===== src/rtl/corefifo_fwft_prefetch.sv =====
// FWFT read-side prefetch stage: hides RAM read latency behind a small buffer and a registered dout.
// Optional sticky underflow flag is built only when FWFT_UNDERFLOW_EN is defined.
module corefifo_fwft_prefetch #(
    parameter int unsigned RWIDTH    = 18,
    parameter int unsigned RD_LAT    = 1,
    parameter int unsigned PF_DEPTH  = 2,
    parameter int unsigned AE_THRESH = 1,
    parameter int unsigned READ_LOW  = 0
) (
    input  logic                              pos_rclk,
    input  logic                              aresetn_rclk,
    input  logic                              sresetn_rclk,
    input  logic                              rd_en,
    input  logic                              fifo_empty,
    input  logic                              fifo_aempty,
    input  logic [RWIDTH-1:0]                 fifo_dout,
    output logic                              fifo_rd_en,
    output logic [RWIDTH-1:0]                 dout,
    output logic                              fwft_dvld,
    output logic                              empty,
    output logic                              aempty,
    output logic [$clog2(PF_DEPTH+2)-1:0]     level,
    output logic                              underflow
);

    localparam int unsigned LW  = $clog2(PF_DEPTH + 2);
    localparam int unsigned PW  = (PF_DEPTH > 1) ? $clog2(PF_DEPTH) : 1;
    localparam int unsigned CW  = $clog2(PF_DEPTH + RD_LAT + 2);
    localparam int unsigned CAP = PF_DEPTH + 1;

    logic [RD_LAT-1:0] inflight_sr;
    logic [RD_LAT-1:0] inflight_sr_next;
    logic [CW-1:0]     inflight_cnt;
    logic [CW-1:0]     committed;

    logic [RWIDTH-1:0] pf_mem [PF_DEPTH];
    logic [PW-1:0]     head;
    logic [PW-1:0]     tail;
    logic [LW-1:0]     buf_cnt;
    logic [LW-1:0]     buf_cnt_next;
    logic [LW-1:0]     level_next;

    logic              re_p;
    logic              pop;
    logic              arrival;
    logic              load_slot;
    logic              buf_rd;
    logic              bypass;
    logic              buf_wr;
    logic              load;
    logic              dvld_next;
    logic              aempty_next;
    logic [RWIDTH-1:0] dout_next;

    // Pointer advance with explicit wrap so non-power-of-2 depths work.
    function automatic logic [PW-1:0] ptr_inc(input logic [PW-1:0] p);
        return (p == PW'(PF_DEPTH - 1)) ? '0 : p + PW'(1);
    endfunction

    // Request tracker: stage 0 takes the new request, last stage marks an arriving word.
    always_comb begin
        inflight_sr_next    = '0;
        inflight_sr_next[0] = fifo_rd_en;
        for (int unsigned i = 1; i < RD_LAT; i++) begin
            inflight_sr_next[i] = inflight_sr[i-1];
        end
        inflight_cnt = '0;
        for (int unsigned i = 0; i < RD_LAT; i++) begin
            inflight_cnt = inflight_cnt + CW'(inflight_sr[i]);
        end
    end

    assign arrival = inflight_sr[RD_LAT-1];
    assign re_p    = (READ_LOW != 0) ? ~rd_en : rd_en;
    assign pop     = re_p & fwft_dvld;

    // Credit: never request more than the buffer plus dout can absorb.
    assign committed  = inflight_cnt + CW'(buf_cnt) + CW'(fwft_dvld) - CW'(pop);
    assign fifo_rd_en = aresetn_rclk & sresetn_rclk & ~fifo_empty & (committed < CW'(CAP));

    // Dout load: buffered words first, arriving word bypasses only an empty buffer.
    always_comb begin
        load_slot    = ~fwft_dvld | pop;
        buf_rd       = load_slot & (buf_cnt != '0);
        bypass       = load_slot & (buf_cnt == '0) & arrival;
        buf_wr       = arrival & ~bypass;
        load         = buf_rd | bypass;
        dout_next    = buf_rd ? pf_mem[head] : fifo_dout;
        dvld_next    = load | (fwft_dvld & ~pop);
        buf_cnt_next = buf_cnt + LW'(buf_wr) - LW'(buf_rd);
        level_next   = buf_cnt_next + LW'(dvld_next);
        aempty_next  = fifo_aempty | (32'(level_next) <= AE_THRESH);
    end

    always_ff @(posedge pos_rclk or negedge aresetn_rclk) begin
        if (!aresetn_rclk) begin
            inflight_sr <= '0;
            head        <= '0;
            tail        <= '0;
            buf_cnt     <= '0;
            dout        <= '0;
            fwft_dvld   <= 1'b0;
            level       <= '0;
            aempty      <= 1'b1;
        end else if (!sresetn_rclk) begin
            inflight_sr <= '0;
            head        <= '0;
            tail        <= '0;
            buf_cnt     <= '0;
            dout        <= '0;
            fwft_dvld   <= 1'b0;
            level       <= '0;
            aempty      <= 1'b1;
        end else begin
            inflight_sr <= inflight_sr_next;
            if (buf_rd) head <= ptr_inc(head);
            if (buf_wr) tail <= ptr_inc(tail);
            buf_cnt     <= buf_cnt_next;
            if (load) dout <= dout_next;
            fwft_dvld   <= dvld_next;
            level       <= level_next;
            aempty      <= aempty_next;
        end
    end

    // Buffer storage carries no reset; pointers and count define its contents.
    always_ff @(posedge pos_rclk) begin
        if (buf_wr && sresetn_rclk) begin
            pf_mem[tail] <= fifo_dout;
        end
    end

    assign empty = ~fwft_dvld;

`ifdef FWFT_UNDERFLOW_EN
    logic underflow_q;

    // Sticky: any read attempt while nothing is presented.
    always_ff @(posedge pos_rclk or negedge aresetn_rclk) begin
        if (!aresetn_rclk) begin
            underflow_q <= 1'b0;
        end else if (!sresetn_rclk) begin
            underflow_q <= 1'b0;
        end else if (re_p && !fwft_dvld) begin
            underflow_q <= 1'b1;
        end
    end

    assign underflow = underflow_q;
`else
    assign underflow = 1'b0;
`endif

endmodule


===== config.mk =====
export PLATFORM = asap7
export DESIGN_NAME = corefifo_fwft_prefetch
export DESIGN_NICKNAME = d
export VERILOG_FILES = /design/src/rtl/corefifo_fwft_prefetch.sv
export SDC_FILE = /design/constraint.sdc
export NUM_CORES = 1
export LEC_CHECK = 0
export BUFFER_PORTS_ARGS = -buffer_cell BUFx2_ASAP7_75t_R
export CAP_MARGIN = 20
export CORE_MARGIN = 1.2
export CORE_UTILIZATION = 40
export CORNER = WC
export CTS_CLUSTER_DIAMETER = 20
export DETAILED_ROUTE_END_ITERATION = 16
export HOLD_SLACK_MARGIN = 6.0
export PLACE_DENSITY = 0.66
export SYNTH_ARGS = -nofsm -noshare
export SYNTH_HDL_FRONTEND = slang
export SYNTH_SLANG_ARGS = --single-unit
export TNS_END_PERCENT = 100

===== constraint.sdc =====
# times in ps, capacitances in fF
create_clock -name pos_rclk -period 360 [get_ports pos_rclk]
set_input_delay 72 -clock pos_rclk [delete_from_list [all_inputs] [get_ports pos_rclk]]
set_output_delay 72 -clock pos_rclk [all_outputs]
set_load 3 [all_outputs]

==> results.json, run 1 <==
{
  "dpl_cell_area_um2": 52.0,
  "grt.total_usage_pct": 6.58,
  "numCtsBuffers": 9,
  "rsz0062_at_grt": "true",
  "viasPerCell": 6.07,
  "vdd_drop_max_v": 0.00259,
  "slew-limit-headroom_pct": 42.6,
  "critical_path.slowest_cell": "DFFASRHQNx1",
  "drive_above_1_share_pct": 45.0,
  "n_antenna_cell": 0,
  "postLayoutCoreUtil_pct": 53.4,
  "yosysMostFrequentCell": "OA21x2",
  "p_per_area_mw_per_mm2": 5580,
  "fillerInstances": 584,
  "finalCriticalPeriod_ps": 459,
  "power.leakage_nw": 706,
  "cts_tree": "built",
  "io_buffers": 47,
  "synth_area_um2": 44.6,
  "holdWs_ps": 27.0,
  "syn2layout_area_growth_pct": 28.7,
  "drv_slew": 0,
  "rows": 38,
  "synth_common_cells": "OA21x2, INVx1, AO21x1, NAND2x1, DFFHQNx1",
  "fin_nets": 481,
  "finalWorstSetupSlack_ps": -99.1,
  "grt_max_degree": 38,
  "synth_flop_cell": "DFFHQNx1",
  "hpwl_um": 605,
  "clk_pin_slew_ps": 48,
  "die_area_um2": 168,
  "syn-instance-count": 330,
  "synth_top_area_share_pct": 23.5,
  "cp_max_fo": 3,
  "routedWlPerCell_um": 1.68,
  "yosysSeqAreaShare_pct": 46.5,
  "finalSetupViolCount": 61,
  "cts_max_level": 3,
  "vias": 3267,
  "hold_violations": 0,
  "worst_ep_required_time_ps": 288,
  "root_buffer": "BUFx2",
  "drv_cap": 0,
  "end_kind": "output port",
  "dieHeight_um": 13.0,
  "slowest_delay_ps": 109,
  "grt_pass1_vias": 2970,
  "skew_ps": 9.02,
  "fin_crit_sh_pct": 128,
  "start_util_pct": 41.5,
  "clkSinkCount": 63,
  "m3WireLength_um": 434,
  "overflow": 0,
  "avgSynthCellArea_um2": 0.135,
  "ant_nets": 0,
  "async_flop_share_pct": 42.9,
  "grt_first_pass_wirelength_um": 1400,
  "crit_arrival_ps": 387,
  "multiInputGateArea_um2": 20.0,
  "gp_congestion": 0.502,
  "drt_iter0_markers": 62,
  "yosysUniqueCellTypes": 26,
  "crit_chain": "BUFx3 > OR3x1 > AO21x1 > AND4x2 > BUFx6f",
  "yosys-top-cells-area": "DFFHQNx1, DFFASRHQNx1, OA21x2",
  "yosysTopAreaCell": "DFFHQNx1",
  "wirelength_um": 905,
  "stdcell_area_um2": 57.4,
  "start_kind": "register",
  "crit_type": "register to output port",
  "regArea_um2": 20.7,
  "ys_warn_count": 1,
  "hold_class": "primary input to register",
  "ioPinCount": 49,
  "worstMarginPinSlew_ps": 184,
  "drc": 0,
  "clk_latency_ps": 95,
  "fin_setup_tns_ps": -3053,
  "clockBufferDepth": 2,
  "m2_length_um": 362,
  "coreArea_um2": 107,
  "die_w_um": 13.0,
  "violations": "setup timing",
  "yosys_register_bits": 63,
  "m4_length_um": 70,
  "fmax_mhz": 2180,
  "firstDrtPassIters": 2,
  "status": "finished with violations"
}
-- layout make-up --
cell class                 instances  area share [%]
tap                               76            3.86
clock inverter                     2           0.254
timing repair buffer             114            17.2
tie                               28            2.13
inverter                          44            3.40
sequential                        63            36.1
clock buffer                      14            2.26
multi-input combinational        197            34.8
-- through the flow --
stage          setup slack (ps)  total power [mW]  instances
6_report                  -99.1             0.320        538
5_1_grt                    -117             0.332        538
4_1_cts                   -98.9             0.319        510
3_5_place_dp              -26.0             0.218        482
3_3_place_gp              -19.4             0.217        482
2_1_floorplan             -52.2             0.204        356
-- worst paths after layout --
path | start | end | slack (ps) | depth (start not counted)
max | fwft_dvld$_DFF_PN0_ | fifo_rd_en | -99 | 5
min | fifo_aempty | aempty$_DFF_PN1_ | 27 | 4
max reg2reg | fwft_dvld$_DFF_PN0_ | pf_mem[0][6]$_DFFE_PP_ | -62 | 6
min reg2reg | pf_mem[0][4]$_DFFE_PP_ | pf_mem[0][4]$_DFFE_PP_ | 96 | 2
max in group asynchronous | aresetn_rclk | aempty$_DFF_PN1_ | 240 | 2
min in group asynchronous | aresetn_rclk | level[1]$_DFF_PN0_ | 28 | 2
-- power breakdown --
part	switching [mW]	total, mW	internal [mW]
Sequential	0.00836	0.157	0.148
Clock	0.0568	0.103	0.0458
Combinational	0.0252	0.0610	0.0353
Total	0.0904	0.320	0.229
-- critical path: cells and delay by family, from the launching register on --
kind | cells | cell delay, ps
DFF | 1 | 109
and+or+nand+nor | 2 | 79
buffers and inverters | 2 | 68
AOI/OAI and AO/OA | 1 | 37
-- logic make-up (layout without fill, tap and decap cells) --
kind of cell / count (synthesis) / after routing / synth area share [%]
AND/OR/NAND/NOR: 75 / 75 / 15.1
buffers and inverters: 68 / 174 / 9.94
AO/OA/AOI/OAI: 120 / 120 / 27.5
other: 2 / 28 / 0.196
flip-flops: 63 / 63 / 46.5
XOR/XNOR: 2 / 2 / 0.719
-- registers in the layout (all words and copies together), names as in the netlist --
register   cells
pf_mem        36
dout          18
buf_cnt        2
level          2
aempty         1
arrival        1
fwft_dvld      1
head           1
tail           1
-- routing by layer --
layer	GRT usage, %	vias to the layer above	part of all wire (%)
M7	0	-	0
M6	0	0	0
M5	3.14	0	4.1
M4	1.69	38	7.7
M3	12.6	161	48
M2	14.9	1767	40
M1	-	1301	-
-- repair_timing --
item,4_1_cts,5_1_grt
pin swaps,2,4
endpoints found under the hold margin,3,34
setup buffers,5,6
gates resized for setup,23,17
setup endpoints to repair,60,60
hold buffers,4,17
cloned,3,6
-- layout by cell type (no fill, tap or decap), drive strengths merged --
cell type / Yosys / final
XNOR2: 1 / 1
NOR2: 23 / 23
OR3: 3 / 3
AND2: 4 / 4
OA211: 2 / 2
DFFHQN: 36 / 36
TIELO: 1 / 1
DFFASRHQN: 27 / 27
AND3: 1 / 1
AO22: 18 / 18
OA21: 57 / 57
NAND2: 39 / 39
NAND3: 2 / 2
TIEHI: 1 / 27
XOR2: 1 / 1
AOI21: 1 / 1
OR4: 2 / 2
AND4: 1 / 1
OAI21: 2 / 2
INV: 44 / 46
BUF: 24 / 128
AO21: 40 / 40
(Power assumes the default switching activity.)
==> run 2: changes to the inputs <==
==> constraint.sdc (replaced) <==
# times in ps, capacitances in fF
create_clock -name pos_rclk -period 400 [get_ports pos_rclk]
set_input_delay 80 -clock pos_rclk [delete_from_list [all_inputs] [get_ports pos_rclk]]
set_output_delay 80 -clock pos_rclk [all_outputs]
set_load 3 [all_outputs]
==> results.json, run 2 (synthesis gave the netlist of run 1 again) <==
{
  "ioPinCount": 49,
  "clkPwrFrac_pct": 32.0,
  "path_buf_inv": 2,
  "fin_nets": 458,
  "wirelength_um": 904,
  "start_util_pct": 41.5,
  "cts_tree": "built",
  "reg2reg_depth": 8,
  "rows": 38,
  "drv_cap": 0,
  "end_kind": "output port",
  "violations": "setup timing",
  "vias": 3211,
  "die_area_um2": 168,
  "largest_register_ffs": 36,
  "placed_cells": 471,
  "die_w_um": 13.0,
  "fmax_mhz": 2130,
  "clk_pin_slew_ps": 48,
  "power.leakage_nw": 698,
  "critPathMostFrequentCell": "BUFx3",
  "dieHeight_um": 13.0,
  "start_kind": "register",
  "holdWs_ps": 20.5,
  "drt_iter0_markers": 119,
  "final_common_cell": "BUFx2",
  "slowest_delay_ps": 107,
  "drv_slew": 0,
  "fin_crit_sh_pct": 118,
  "top_register": "pf_mem",
  "clk_latency_ps": 93,
  "fillerInstances": 580,
  "rsz0062_at_grt": "true",
  "switching_power_mw": 0.0787,
  "finalSetupViolCount": 58,
  "n_antenna_cell": 0,
  "root_buffer": "BUFx2",
  "m2_length_um": 380,
  "combPwrFrac_pct": 18.3,
  "ant_nets": 0,
  "viasPerCell": 6.23,
  "holdPathEnd": "pf_mem[0][9]$_DFFE_PP_",
  "r2r_end": "pf_mem[1][0]$_DFFE_PP_",
  "grt_first_pass_wirelength_um": 1370,
  "hold_start": "fifo_dout[9]",
  "finalCriticalPeriod_ps": 470,
  "fin_cells": 515,
  "syn2layout_area_growth_pct": 26.4,
  "vdd_drop_max_v": 0.00168,
  "grt.total_usage_pct": 6.37,
  "cts_max_level": 3,
  "overflow": 0,
  "gp_congestion": 0.538,
  "p_seq_share_pct": 49.7,
  "hold_violations": 0,
  "cp_max_fo": 2,
  "internal_power_mw": 0.205,
  "m4_length_um": 73,
  "worstMarginPinSlew_ps": 179,
  "drc": 0,
  "finalWorstSetupSlack_ps": -70.2,
  "m3WireLength_um": 414,
  "whs_path_depth": 2,
  "crit_arrival_ps": 390,
  "numCtsBuffers": 9,
  "reg.largest.list": "pf_mem x36, dout x18",
  "critical_path.slowest_cell": "DFFASRHQNx1",
  "grt_max_degree": 38,
  "hpwl_um": 587,
  "r2r_start": "fwft_dvld$_DFF_PN0_",
  "final_cell_mix": "BUFx2, OA21x2, INVx1",
  "p_per_area_mw_per_mm2": 5040,
  "worst_ep_required_time_ps": 320,
  "routedWlPerCell_um": 1.76,
  "drive_above_1_share_pct": 43.1,
  "io_buffers": 47,
  "status": "finished with violations",
  "r2r_slack_ps": -63,
  "crit_type": "register to output port",
  "slew-limit-headroom_pct": 44.1,
  "hold_class": "primary input to register",
  "p_sw_share_pct": 27.7,
  "skew_ps": 7.81,
  "preCtsSetupSlack_ps": 1.05,
  "clkSinkCount": 63,
  "crit_chain": "BUFx3 > OR3x1 > AO21x1 > AND4x1 > BUFx3",
  "clockBufferDepth": 2,
  "grt_pass1_vias": 2846,
  "coreArea_um2": 107,
  "critPathTopFamily": "flip-flops",
  "firstDrtPassIters": 3
}
[run 2: cell type report]
type / instances / area, µm² / area share, %
multi-input combinational: 197 / 20.2 / 35.9
inverter: 44 / 1.95 / 3.47
clock buffer: 16 / 1.40 / 2.48
timing repair buffer: 91 / 8.59 / 15.2
sequential: 63 / 20.7 / 36.8
tap: 76 / 2.22 / 3.93
tie: 28 / 1.22 / 2.17
[run 2: worst reg2reg max path: cells and delay by family, from the launching register on]
kind,cells,stage delay (ps)
simple gates,2,110
compound gates,2,88
buf+inv,4,138
flops,1,107
[run 2: stage by stage]
stage | utilization [%] | area [µm²] | power [mW] | setup TNS [ps]
global placement | 47.3 | 50.8 | 0.194 | 0
CTS | 49.9 | 53.6 | 0.285 | -2380
finish | 52.4 | 56.3 | 0.284 | -2953
detailed placement | 47.3 | 50.8 | 0.195 | 0
global route | 52.4 | 56.3 | 0.295 | -3321
floorplan | - | 46.4 | 0.184 | -269
[run 2: how the worst max path moves through the flow]
stage                             start                       to  slack, ps  cells past startpoint
finish              fwft_dvld$_DFF_PN0_               fifo_rd_en        -70                      5
global route          arrival$_DFF_PN0_               fifo_rd_en        -87                      5
CTS                   arrival$_DFF_PN0_               fifo_rd_en        -76                      5
detailed placement  fwft_dvld$_DFF_PN0_   pf_mem[1][0]$_DFFE_PP_          1                      5
global placement    fwft_dvld$_DFF_PN0_  pf_mem[1][13]$_DFFE_PP_          8                      5
floorplan           fwft_dvld$_DFF_PN0_   pf_mem[1][0]$_DFFE_PP_        -13                      6
[run 2: power by group through the flow]
stage                     logic, mW  registers [mW]  clock network, mW
after floorplan              0.0386           0.145                  0
after global placement       0.0486           0.146                  0
after detailed placement     0.0490           0.146                  0
after CTS                    0.0512           0.141             0.0924
after global routing         0.0550           0.142             0.0980
final                        0.0520           0.141             0.0908
[run 2: timing repair]
item / 4_1_cts / 5_1_grt
resized for setup: 20 / 30
hold buffers: 1 / 0
pin swaps: 3 / 6
endpoints found under the hold margin: 1 / 0
gates cloned: 1 / 4
setup buffers: 10 / 14
setup endpoints to repair: 9 / 59
[run 2: per-layer routing]
| metal | part of all wire (%) | vias to the layer above | global-route usage (%) |
|---|---|---|---|
| M1 | - | 1255 | - |
| M2 | 42 | 1767 | 15.3 |
| M3 | 46 | 152 | 11.4 |
| M4 | 8.1 | 37 | 2.03 |
| M5 | 4.0 | 0 | 2.68 |
| M6 | 0 | 0 | 0 |
| M7 | 0 | - | 0 |
